===== config.mk =====
export PLATFORM = asap7
export DESIGN_NAME = segment_limit_unit
export DESIGN_NICKNAME = d
export VERILOG_FILES = /design/src/rtl/segment_limit_unit.sv
export SDC_FILE = /design/constraint.sdc
export NUM_CORES = 1
export LEC_CHECK = 0
export BUFFER_PORTS_ARGS = -buffer_cell BUFx2_ASAP7_75t_R
export CORE_ASPECT_RATIO = 0.75
export CORE_MARGIN = 0.75
export CORE_UTILIZATION = 45
export CORNER = TC
export DETAILED_ROUTE_END_ITERATION = 8
export PLACE_DENSITY_LB_ADDON = 0.08
export SYNTH_ARGS = -nofsm -noshare
export SYNTH_HDL_FRONTEND = slang
export SYNTH_SLANG_ARGS = --single-unit

===== constraint.sdc =====
# times in ps, capacitances in fF
create_clock -name clk -period 810 [get_ports clk]
set_clock_uncertainty 20 [all_clocks]
set_input_delay 40.5 -clock clk [delete_from_list [all_inputs] [get_ports clk]]
set_output_delay 40.5 -clock clk [all_outputs]
set_load 2 [all_outputs]

===== src/rtl/segment_limit_unit.sv =====
// -----------------------------------------------------------------------------
// segment_limit_unit
//
// Two-stage pipelined segment limit checker for address generation. Each
// transaction carries NUM_CH independent accesses. Every access has a start
// address, a segment and a size code, and is checked against a programmable
// per-segment limit. The unit raises a per-channel exception and keeps a
// sticky record of the first fault that reaches the consumer.
//
// Ports
//   clk        : clock
//   reset      : synchronous, active-low reset
//   in_valid   : transaction offered
//   in_ready   : transaction accepted when in_valid & in_ready
//   addr       : NUM_CH start addresses, channel 0 in the LSBs
//   addr_vld   : per-channel "real access" flag
//   seg        : per-channel segment (0 ES, 1 CS, 2 SS, 3 DS, 4 FS, 5 GS,
//                6/7 reserved with a fixed limit of 0)
//   size       : per-channel size code (2=16b, 3=32b, 5=64b, other=8b/none)
//   lim_we     : limit register write strobe
//   lim_sel    : segment whose limit is written (6/7 ignored)
//   lim_wdata  : new limit value
//   out_valid  : result valid
//   out_ready  : consumer accepts the result
//   exc        : per-channel limit exception
//   any_exc    : OR of exc
//   flt_valid  : sticky, a fault has been recorded
//   flt_addr   : start address of the first recorded fault
//   flt_seg    : segment of the first recorded fault
//   flt_clr    : clear the sticky fault record
// -----------------------------------------------------------------------------
module segment_limit_unit #(
    parameter int              NUM_CH      = 2,
    parameter int              AW          = 32,
    parameter logic [7:0]      EXEMPT_MASK = 8'b0000_0100,
    parameter logic [AW-1:0]   RST_ES      = 32'h03ff_0000,
    parameter logic [AW-1:0]   RST_CS      = 32'h4fff_0000,
    parameter logic [AW-1:0]   RST_SS      = 32'hf000_0000,
    parameter logic [AW-1:0]   RST_DS      = 32'h11ff_0000,
    parameter logic [AW-1:0]   RST_FS      = 32'h03ff_0000,
    parameter logic [AW-1:0]   RST_GS      = 32'h07ff_0000
) (
    input  logic                 clk,
    input  logic                 reset,
    input  logic                 in_valid,
    output logic                 in_ready,
    input  logic [NUM_CH*AW-1:0] addr,
    input  logic [NUM_CH-1:0]    addr_vld,
    input  logic [NUM_CH*3-1:0]  seg,
    input  logic [NUM_CH*3-1:0]  size,
    input  logic                 lim_we,
    input  logic [2:0]           lim_sel,
    input  logic [AW-1:0]        lim_wdata,
    output logic                 out_valid,
    input  logic                 out_ready,
    output logic [NUM_CH-1:0]    exc,
    output logic                 any_exc,
    output logic                 flt_valid,
    output logic [AW-1:0]        flt_addr,
    output logic [2:0]           flt_seg,
    input  logic                 flt_clr
);

    localparam int NSEG = 6;

    // Byte offset of the last byte touched by an access of the given size.
    function automatic logic [AW-1:0] size_offset(input logic [2:0] code);
        logic [AW-1:0] off;
        case (code)
            3'd2:    off = AW'(1);
            3'd3:    off = AW'(3);
            3'd5:    off = AW'(7);
            default: off = '0;
        endcase
        return off;
    endfunction

    // End address; a carry out of the top bit saturates to all-ones so a
    // wrapping access can never slip under a limit.
    function automatic logic [AW-1:0] sat_end(input logic [AW-1:0] base,
                                              input logic [AW-1:0] off);
        logic [AW:0] sum;
        sum = {1'b0, base} + {1'b0, off};
        return sum[AW] ? '1 : sum[AW-1:0];
    endfunction

    // Limit registers for the six architectural segments. The two reserved
    // segments read as a constant 0 through the lookup table.
    logic [AW-1:0] lim_q   [NSEG];
    logic [AW-1:0] lim_tbl [8];

    always_comb begin
        for (int s = 0; s < 8; s++) begin
            lim_tbl[s] = '0;
        end
        for (int s = 0; s < NSEG; s++) begin
            lim_tbl[s] = lim_q[s];
        end
    end

    always_ff @(posedge clk) begin
        if (!reset) begin
            lim_q[0] <= RST_ES;
            lim_q[1] <= RST_CS;
            lim_q[2] <= RST_SS;
            lim_q[3] <= RST_DS;
            lim_q[4] <= RST_FS;
            lim_q[5] <= RST_GS;
        end else begin
            for (int s = 0; s < NSEG; s++) begin
                if (lim_we && (lim_sel == 3'(s))) begin
                    lim_q[s] <= lim_wdata;
                end
            end
        end
    end

    // Handshake: stage 2 moves when its slot is empty or being drained;
    // stage 1 moves when empty or when stage 2 moves.
    logic vld_p1;
    logic adv_p1;
    logic adv_p2;

    assign adv_p2   = !out_valid || out_ready;
    assign adv_p1   = !vld_p1 || adv_p2;
    assign in_ready = adv_p1;

    // ---------------- stage 1: end address, limit snapshot ----------------
    logic [AW-1:0]     end_p1  [NUM_CH];
    logic [AW-1:0]     lim_p1  [NUM_CH];
    logic [AW-1:0]     addr_p1 [NUM_CH];
    logic [2:0]        seg_p1  [NUM_CH];
    logic [NUM_CH-1:0] av_p1;

    always_ff @(posedge clk) begin
        if (!reset) begin
            vld_p1 <= 1'b0;
        end else if (adv_p1) begin
            vld_p1 <= in_valid;
        end
    end

    // The limit is captured from the register before any same-edge write,
    // so a write and an access in the same cycle see the old value.
    always_ff @(posedge clk) begin
        if (adv_p1 && in_valid) begin
            for (int i = 0; i < NUM_CH; i++) begin
                end_p1[i]  <= sat_end(addr[i*AW +: AW], size_offset(size[i*3 +: 3]));
                lim_p1[i]  <= lim_tbl[seg[i*3 +: 3]];
                addr_p1[i] <= addr[i*AW +: AW];
                seg_p1[i]  <= seg[i*3 +: 3];
            end
            av_p1 <= addr_vld;
        end
    end

    // ---------------- stage 2: compare, result register ----------------
    logic [NUM_CH-1:0] exc_c;
    logic [AW-1:0]     fa_addr_c;
    logic [2:0]        fa_seg_c;
    logic [AW-1:0]     fa_addr_p2;
    logic [2:0]        fa_seg_p2;

    // end == limit faults: the limit is the first illegal byte address.
    always_comb begin
        exc_c = '0;
        for (int i = 0; i < NUM_CH; i++) begin
            exc_c[i] = av_p1[i] && !EXEMPT_MASK[seg_p1[i]] && !(end_p1[i] < lim_p1[i]);
        end
    end

    // Lowest-index faulting channel wins: scan downward so the last hit is
    // the lowest channel.
    always_comb begin
        fa_addr_c = '0;
        fa_seg_c  = '0;
        for (int i = NUM_CH - 1; i >= 0; i--) begin
            if (exc_c[i]) begin
                fa_addr_c = addr_p1[i];
                fa_seg_c  = seg_p1[i];
            end
        end
    end

    always_ff @(posedge clk) begin
        if (!reset) begin
            out_valid <= 1'b0;
            exc       <= '0;
            any_exc   <= 1'b0;
        end else if (adv_p2) begin
            out_valid <= vld_p1;
            exc       <= vld_p1 ? exc_c : '0;
            any_exc   <= vld_p1 && (|exc_c);
        end
    end

    always_ff @(posedge clk) begin
        if (adv_p2) begin
            fa_addr_p2 <= fa_addr_c;
            fa_seg_p2  <= fa_seg_c;
        end
    end

    // ---------------- fault record: capture on delivery ----------------
    logic deliver_fault;

    assign deliver_fault = out_valid && out_ready && any_exc;

    // A clear coinciding with a faulting delivery leaves the new fault
    // recorded: clear first, then capture.
    always_ff @(posedge clk) begin
        if (!reset) begin
            flt_valid <= 1'b0;
            flt_addr  <= '0;
            flt_seg   <= '0;
        end else begin
            if (flt_clr) begin
                flt_valid <= 1'b0;
            end
            if (deliver_fault && (!flt_valid || flt_clr)) begin
                flt_valid <= 1'b1;
                flt_addr  <= fa_addr_p2;
                flt_seg   <= fa_seg_p2;
            end
        end
    end

endmodule


* Word level (Yosys, flattened, before mapping)
Memories as Yosys holds them, arrays and structs flattened. Cells that the tools add are included.
Storage, ports and cells: bits in registers 78, memory bits (writable) 390, memory bits (read-only) 16, input bits 119, output and inout bits 41, word-level logic and storage cells 120, memories kept 7
Operators by class: $add $sub $neg 2, order comparisons 6, eq/ne operators 11, multiplexer cells 48, bitwise logic cells 8, reduce and logical (&&, ||, !) cells 28
Memories:
- lim_q | words 6, bits a word 32, rd ports 6, clocked after Yosys merged registers in 0, write ports 6, RTL line 89 | logic [AW-1:0] lim_q [NSEG];
- addr_p1 | words 2, bits a word 32, rd ports 2, clocked after Yosys merged registers in 0, write ports 2, RTL line 131 | logic [AW-1:0] addr_p1 [NUM_CH];
- end_p1 | words 2, bits a word 32, rd ports 2, clocked after Yosys merged registers in 0, write ports 2, RTL line 129 | logic [AW-1:0] end_p1 [NUM_CH];
- lim_p1 | words 2, bits a word 32, rd ports 2, clocked after Yosys merged registers in 0, write ports 2, RTL line 130 | logic [AW-1:0] lim_p1 [NUM_CH];
- (name not given) | words 8, bits a word 1, rd ports 1, clocked after Yosys merged registers in 0, write ports 0, RTL line 168 | exc_c[i] = av_p1[i] && !EXEMPT_MASK[seg_p1[i]] && !(end_p1[i] < lim_p1[i]);
- (name not given) | words 8, bits a word 1, rd ports 1, clocked after Yosys merged registers in 0, write ports 0, RTL line 168
- +1 memories
Operator list (number):
- two-way mux 32 bit | 16
- binary-select mux 32 bit (select 3 bit) | 2
- adder 32 x 32 -> 33 bit | 2
- < comparator 32 bit | 2
- two-way mux 1 bit | 25
- equality test 3 x 2 -> 1 bit, second input constant | 6
- case mux 3 bit (3 select lines) | 2
- logical AND 1 bit | 15
- equality test 3 bit, second input constant | 4
- greater-or-equal comparator 4 bit, second input constant | 2
- < comparator 3 x 4 -> 1 bit, second input constant | 2
- NOT 3 -> 4 bit | 2
- zero test 1 bit | 7
- two-way mux 3 bit | 2
- OR 1 bit | 6
- equality test 3 x 1 -> 1 bit, second input constant | 1
- zero test 3 bit | 1
- logical OR 1 bit | 3
- two-way mux 2 bit | 1
- nonzero test 2 bit | 1
- OR reduction 2 bit | 1

* Depth between registers and ports, before layout
Gate-level depths: netlist of the first run. An unclocked memory read counts as a cell.
depth after elaboration 8, depth in mapped cells 14, mapped depth without buffers 13

* Worst setup path before layout of the first run
OpenSTA, ideal clock, no wires.
path kind in2reg, start in size[4], end mem end_p1[1][7], in the netlist end_p1[0][39], library setup time 20.7 ps, arrival 487.7 ps, data required time 769.3 ps, setup slack 281.6 ps, cell stages on the path 14, path buffers 1, cell sequence INVx1 > AND3x1 > AO21x1 > NAND2x1 > FAx1 > OR2x2 > AND4x1 > AND4x2 > AND5x2 > AND5x2 > AND3x4 > NOR2x2 > BUFx12f > AOI22x1
RTL lines:
- from (decl) | RTL line 50 | input logic [NUM_CH*3-1:0] size,
- to (decl) | RTL line 129

==> results.toml, run 1 <==
[status]
status = "complete, no violations"

[placed_design]
hpwl_um = 5470
place_area_um2 = 355
gp_congestion = 0.556
place_inst = 3074
portBuffers = 159

[sta]
finalCritPeriodShare_pct = 66.9
setup_violations = 0
rsz0062_at_grt = "no"
max_slew.worst_pin.slew_ps = 317
timing.setup.tns_ps = 0
max_freq_mhz = 1840
min_period_ps = 542
hold_violations = 0
maxSlewHeadroom_pct = 0.962
slew_viol_final = 0

[layout]
drive_gt1_share_pct = 34.2
antenna_cells = 0
finalNetCount = 3432
num-fill-cells = 4086
postLayoutCellArea_um2 = 399
finalNonFillerCells = 3552
areaGrowthSynthToFinish_pct = 13.8

[clock_tree]
ctsRootBufferMaster = "BUFx8"
cts_tree = "done"
cts_buffers = 26
clock_latency_ps = 100
cts_buffer_depth = 3
cts_hold_buf = 426
clkTransAtPathRegs_ps = 21
ctsResizeCount = 0
clock_tree.htree_level_count = 1
cts_sinks = 468
postCtsSetupRepairBufs = 0

[setup_path]
end_kind = "register"
r2r-start = "end_p1[0][58]"
arrival_ps = 604
critPathBufInv = 4
rrSetupSlack_ps = 369
crit_top_cell = "BUFx2"
cp-start-kind = "primary input"
reg2reg_depth = 9
critPathMaxFanout = 27
critPathRequiredTime_ps = 872
path_cells = "BUFx2 > BUFx2 > INVx1 > AND3x1 > AO21x1 > NAND2x1 > FAx1 > OR2x2 > AND4x1 > AND4x2 > AND5x2 > AND5x2 > AND3x4 > NOR2x2 > AOI22x1 > BUFx2"
cp_top_family = "simple AND/OR/NAND/NOR gates"
crit_slowest_cell = "AND4x2"
cp_slowest_stage_delay_ps = 56
timing.rr.end = "fa_addr_p2[8]"
path_class = "primary input to register"

[logic_synthesis]
avgSynthCellArea_um2 = 0.122
synth_area_leaders = "DFFHQNx1, AND3x1, AO21x1"
synthCells = 2880
async_flop_share_pct = 0
syn_nets = 3002
ys_types = 40
synth_top_area_share_pct = 38.9
syn-cell-area_um2 = 350
ys.flop_type = "DFFHQNx1"
ys_seq_area_share_pct = 38.9
synth_seq_cells = 468
yosysTopAreaCell = "DFFHQNx1"
yosysWarnings = 1

[hold_path]
whs_endpoint = "lim_q[0][14]"
min_path_cells = 5
hold_path.class = "primary input to register"
hp-start = "lim_wdata[14]"

[route]
post_drt_wl_per_cell_um = 2.56
postRouteAntennaNets = 0
wl_m3_um = 4560
wl_um = 9090
viasPerCell = 7.89
drc_errors = 0
drt_pass1_iterations = 4
drtIter0Drc = 650
wl_m4_um = 668
wl_m2_um = 3700
vias = 28000

[die]
num_io_pins = 160
fp.dieH_um = 25.7
coreArea_um2 = 773
die_w_um = 33.7
row_count = 89
dieArea_um2 = 865
start_util_pct = 45.3

[flow_run]
maxCapViolCount = 0

[power]
powerDensity_mw_per_mm2 = 4100
leakage_nw = 357
ir_worst_vdd_v = 0.00225

[global_routing]
grt_max_degree = 145
grt_pass1_vias = 25400
grt_usage_pct = 12.1
grt_pass1_wl_um = 13700
grt-ovfl-total = 0
-- cells in the mapped netlist (2+ instances only) --
library cell	number
OA21x2	167
AOI21x1	14
AOI211x1	3
AND4x1	24
NOR2x1	94
OA31x2	2
OA222x2	2
OAI22x1	10
OR3x1	30
AO22x1	8
AO221x1	81
BUFx2	212
OA211x2	162
AND5x1	14
BUFx12f	2
AO21x1	343
OA22x2	5
OR2x2	20
AND3x1	371
NAND2x1	168
OR4x1	4
XOR2x2	6
XNOR2x2	68
OR5x1	3
DFFHQNx1	468
INVx1	477
AOI221x1	2
AND5x2	2
AO222x2	2
AND2x2	25
FAx1	3
AOI22x1	62
AO32x1	5
MAJx2	9
OAI21x1	7
-- how the worst max path moves through the flow --
stage | startpoint | end | slack [ps] | cells past startpoint
after detailed placement | size[4] | end_p1[0][33] | 214 | 14
after global placement | size[4] | end_p1[0][33] | 222 | 14
after floorplan | size[4] | end_p1[0][39] | 282 | 14
final | size[4] | end_p1[0][41] | 268 | 16
after CTS | size[4] | end_p1[0][37] | 290 | 16
after global routing | size[4] | end_p1[0][41] | 260 | 16
-- power by group --
part	internal [mW]	switching (mW)	leakage, nW
registers	0.742	0.0349	105
clock network	0.308	0.249	18.7
logic	0.153	0.148	234
-- placed cells by master, fill, tap and decap left out, types with 81 or more instances in the layout --
master	instances
BUFx2	588
INVx1	477
DFFHQNx1	468
AND3x1	371
AO21x1	343
NAND2x1	168
OA21x2	167
OA211x2	162
NOR2x1	94
AO221x1	81
-- per-stage QoR --
stage	setup slack [ps]	total power [mW]	hold WS, ps	util (%)
finish	268	1.64	3.31	51.6
detailed placement	214	1.06	32.4	45.9
CTS	290	1.64	0.00189	51.5
global placement	222	1.06	32.0	45.9
global route	260	1.67	0.567	51.6
floorplan	282	1.02	27.7	-
-- layer usage --
layer / vias to the layer above / part of all wire [%] / global-route usage, %
M1: 10700 / - / -
M2: 15600 / 41 / 29.6
M3: 1607 / 50 / 26.2
M4: 195 / 7.3 / 1.38
M5: 0 / 1.7 / 1.29
M6: 0 / 0 / 0
M7: - / 0 / 0
-- cells by family (layout without fill, tap and decap cells) --
logic type	Yosys count	in the layout	share of synthesized area [%]
adder cells (fa/ha/maj)	12	12	0.512
AO/OA/AOI/OAI	877	877	27.3
buffers and inverters	691	1140	10.5
AND/OR/NAND/NOR	758	758	19.4
XOR/XNOR	74	74	3.39
flip-flops	468	468	38.9
-- registers in the layout, indices dropped and copies added (netlist names) --
signal and flops:
lim_q 192, addr_p1 64, end_p1 64, lim_p1 64, fa_addr_p2 32, flt_addr 32, seg_p1 6, fa_seg_p2 3
flt_seg 3, av_p1 2, exc 2, any_exc 1, flt_valid 1, out_valid 1, vld_p1 1
-- worst reg2reg max path: stages, from the launching register on --
cell	delay, ps
DFFHQNx1	72
AND2x2	30
OA222x2	35
AND3x1	24
AND5x1	52
AND5x1	45
AOI21x1	14
AOI211x1	18
BUFx3	56
AO221x1	59
-- final cells by class --
type,count,area (um2),area share (%)
multi-input combinational,1721,177,44.4
tap,223,6.50,1.63
timing repair buffer,616,45.6,11.4
clock inverter,3,0.525,0.132
clock buffer,44,11.8,2.95
sequential,468,136,34.2
inverter,477,20.9,5.23
Note: power is estimated with default switching activity, not from simulation.
==> run 2, diff against run 1 <==
- clock period: 810 -> 470 ps (I/O delays scaled with it)
==> results.toml, run 2 (synthesis gave the netlist of run 1 again) <==
[sta]
hold_violations = 0
max_slew.worst_pin.slew_ps = 306
rsz0062_at_grt = "no"
setup_violations = 0
max_freq_mhz = 2350
finalCritPeriodShare_pct = 90.7
layout_setup_ws_ps = 43.9
maxSlewHeadroom_pct = 4.24
whs_ps = 4.55
slew_viol_final = 0
min_period_ps = 426

[global_routing]
m4_usage_pct = 2.04
grt_usage_pct = 12.3
grt_max_degree = 141
grt_busiest_layer = "M2"
grtUsagem3_pct = 26.2
grt_pass1_vias = 26600
grt_pass1_wl_um = 13900
use_m2_pct = 29.3
grt-ovfl-total = 0

[clock_tree]
postCtsSetupRepairBufs = 0
cts_sinks = 468
clock_tree.htree_level_count = 1
cts_buffers = 26
clock_latency_ps = 101
cts_buffer_depth = 3
cts_tree = "done"
ctsRootBufferMaster = "BUFx8"
clkTransAtPathRegs_ps = 19
ctsResizeCount = 0

[layout]
antenna_cells = 0
largest_register_ffs = 192
layout_common_cells = "BUFx2, INVx1, DFFHQNx1"
num-fill-cells = 4073
final_common_cell = "BUFx2"
areaGrowthSynthToFinish_pct = 18.6
drive_gt1_share_pct = 38.3
finalNetCount = 3647
largest_register = "lim_q"
finalNonFillerCells = 3767

[die]
fp.dieH_um = 25.7
row_count = 89
coreArea_um2 = 773
num_io_pins = 160
start_util_pct = 45.3
dieArea_um2 = 865
die_w_um = 33.7

[route]
vias = 28700
postRouteAntennaNets = 0
drc_errors = 0
drt_pass1_iterations = 4
post_drt_wl_per_cell_um = 2.42
drtIter0Drc = 659
viasPerCell = 7.63
wl_um = 9110

[flow_run]
maxCapViolCount = 0

[placed_design]
place_ws_ps = 1.22
hpwl_um = 5560
gp_congestion = 0.554
place_inst = 3100
portBuffers = 159

[setup_path]
critPathMaxFanout = 4
reg2reg_depth = 9
timing.rr.end = "fa_addr_p2[7]"
arrival_ps = 486
r2r-start = "end_p1[0][58]"
path_class = "primary input to register"
rrSetupSlack_ps = 59
end_kind = "register"
cp-start-kind = "primary input"
critPathRequiredTime_ps = 530

[power]
switchingPower_mw = 0.750
p_int_mw = 2.09
ir_worst_vdd_v = 0.00398
clkPwrFrac_pct = 33.2
power_frac_comb_pct = 19.6
seq_power_share_pct = 47.2
leakage_nw = 376
powerDensity_mw_per_mm2 = 6840
swShare_pct = 26.4

[hold_path]
hold_path.class = "primary input to register"
hp-start = "lim_wdata[12]"
min_path_cells = 6
whs_endpoint = "lim_q[3][12]"

[status]
status = "complete, no violations"
## run 2: area by class of cell
type,instances,area (um2),area share [%]
clock buffer,45,11.6,2.79
multi-input combinational,1721,177,42.6
clock inverter,2,0.394,0.0947
timing repair buffer,831,62.4,15.0
sequential,468,136,32.8
tap,223,6.50,1.56
inverter,477,21.0,5.05
## run 2: critical path, cell delays in order
cell     delay [ps]
BUFx2            16
BUFx2            27
INVx8             9
AND3x4           25
AO21x2           22
NAND2x1          10
BUFx2            21
FAx1             26
OR2x2            28
AND4x1           31
AND4x2           47
AND4x1           47
AND3x1           36
AND2x2           25
XNOR2x2          34
BUFx2            19
AOI22x1          13
BUFx2            22
## run 2: power groups by stage
| stage | combinational, mW | sequential [mW] | clock, mW |
|---|---|---|---|
| finish | 0.558 | 1.34 | 0.943 |
| floorplan | 0.378 | 1.37 | 0 |
| CTS | 0.554 | 1.34 | 0.950 |
| detailed placement | 0.456 | 1.38 | 0 |
| global placement | 0.452 | 1.38 | 0 |
| global route | 0.584 | 1.34 | 0.982 |
## run 2: stage by stage
stage                     power, mW  area (um2)  utilization [%]  setup TNS, ps
final                          2.84         416             53.7              0
after global placement         1.83         358             46.3              0
after floorplan                1.75         351                -         -0.782
after CTS                      2.85         415             53.7              0
after detailed placement       1.84         358             46.3              0
after global routing           2.91         416             53.7              0
## run 2: repair_timing
item / 4_1_cts / 5_1_grt
endpoints found under the setup margin: 0 / 0
endpoints found under the hold margin: 357 / 5
hold buffers: 619 / 1
## run 2: worst max-delay path by stage
stage               startpoint            end  slack [ps]
floorplan              size[4]  end_p1[0][39]       -0.08
global placement       size[4]  end_p1[0][54]           5
detailed placement     size[4]  end_p1[0][54]           1
CTS                    size[4]  end_p1[0][49]          53
global route           size[4]  end_p1[0][46]          32
finish                 size[4]  end_p1[0][55]          44
## run 2: routing by layer
layer | share of wire [%] | routed length (um)
M2 | 40 | 3630
M3 | 50 | 4560
M4 | 8.2 | 745
M5 | 2.0 | 180
M6 | 0 | 0
M7 | 0 | 0
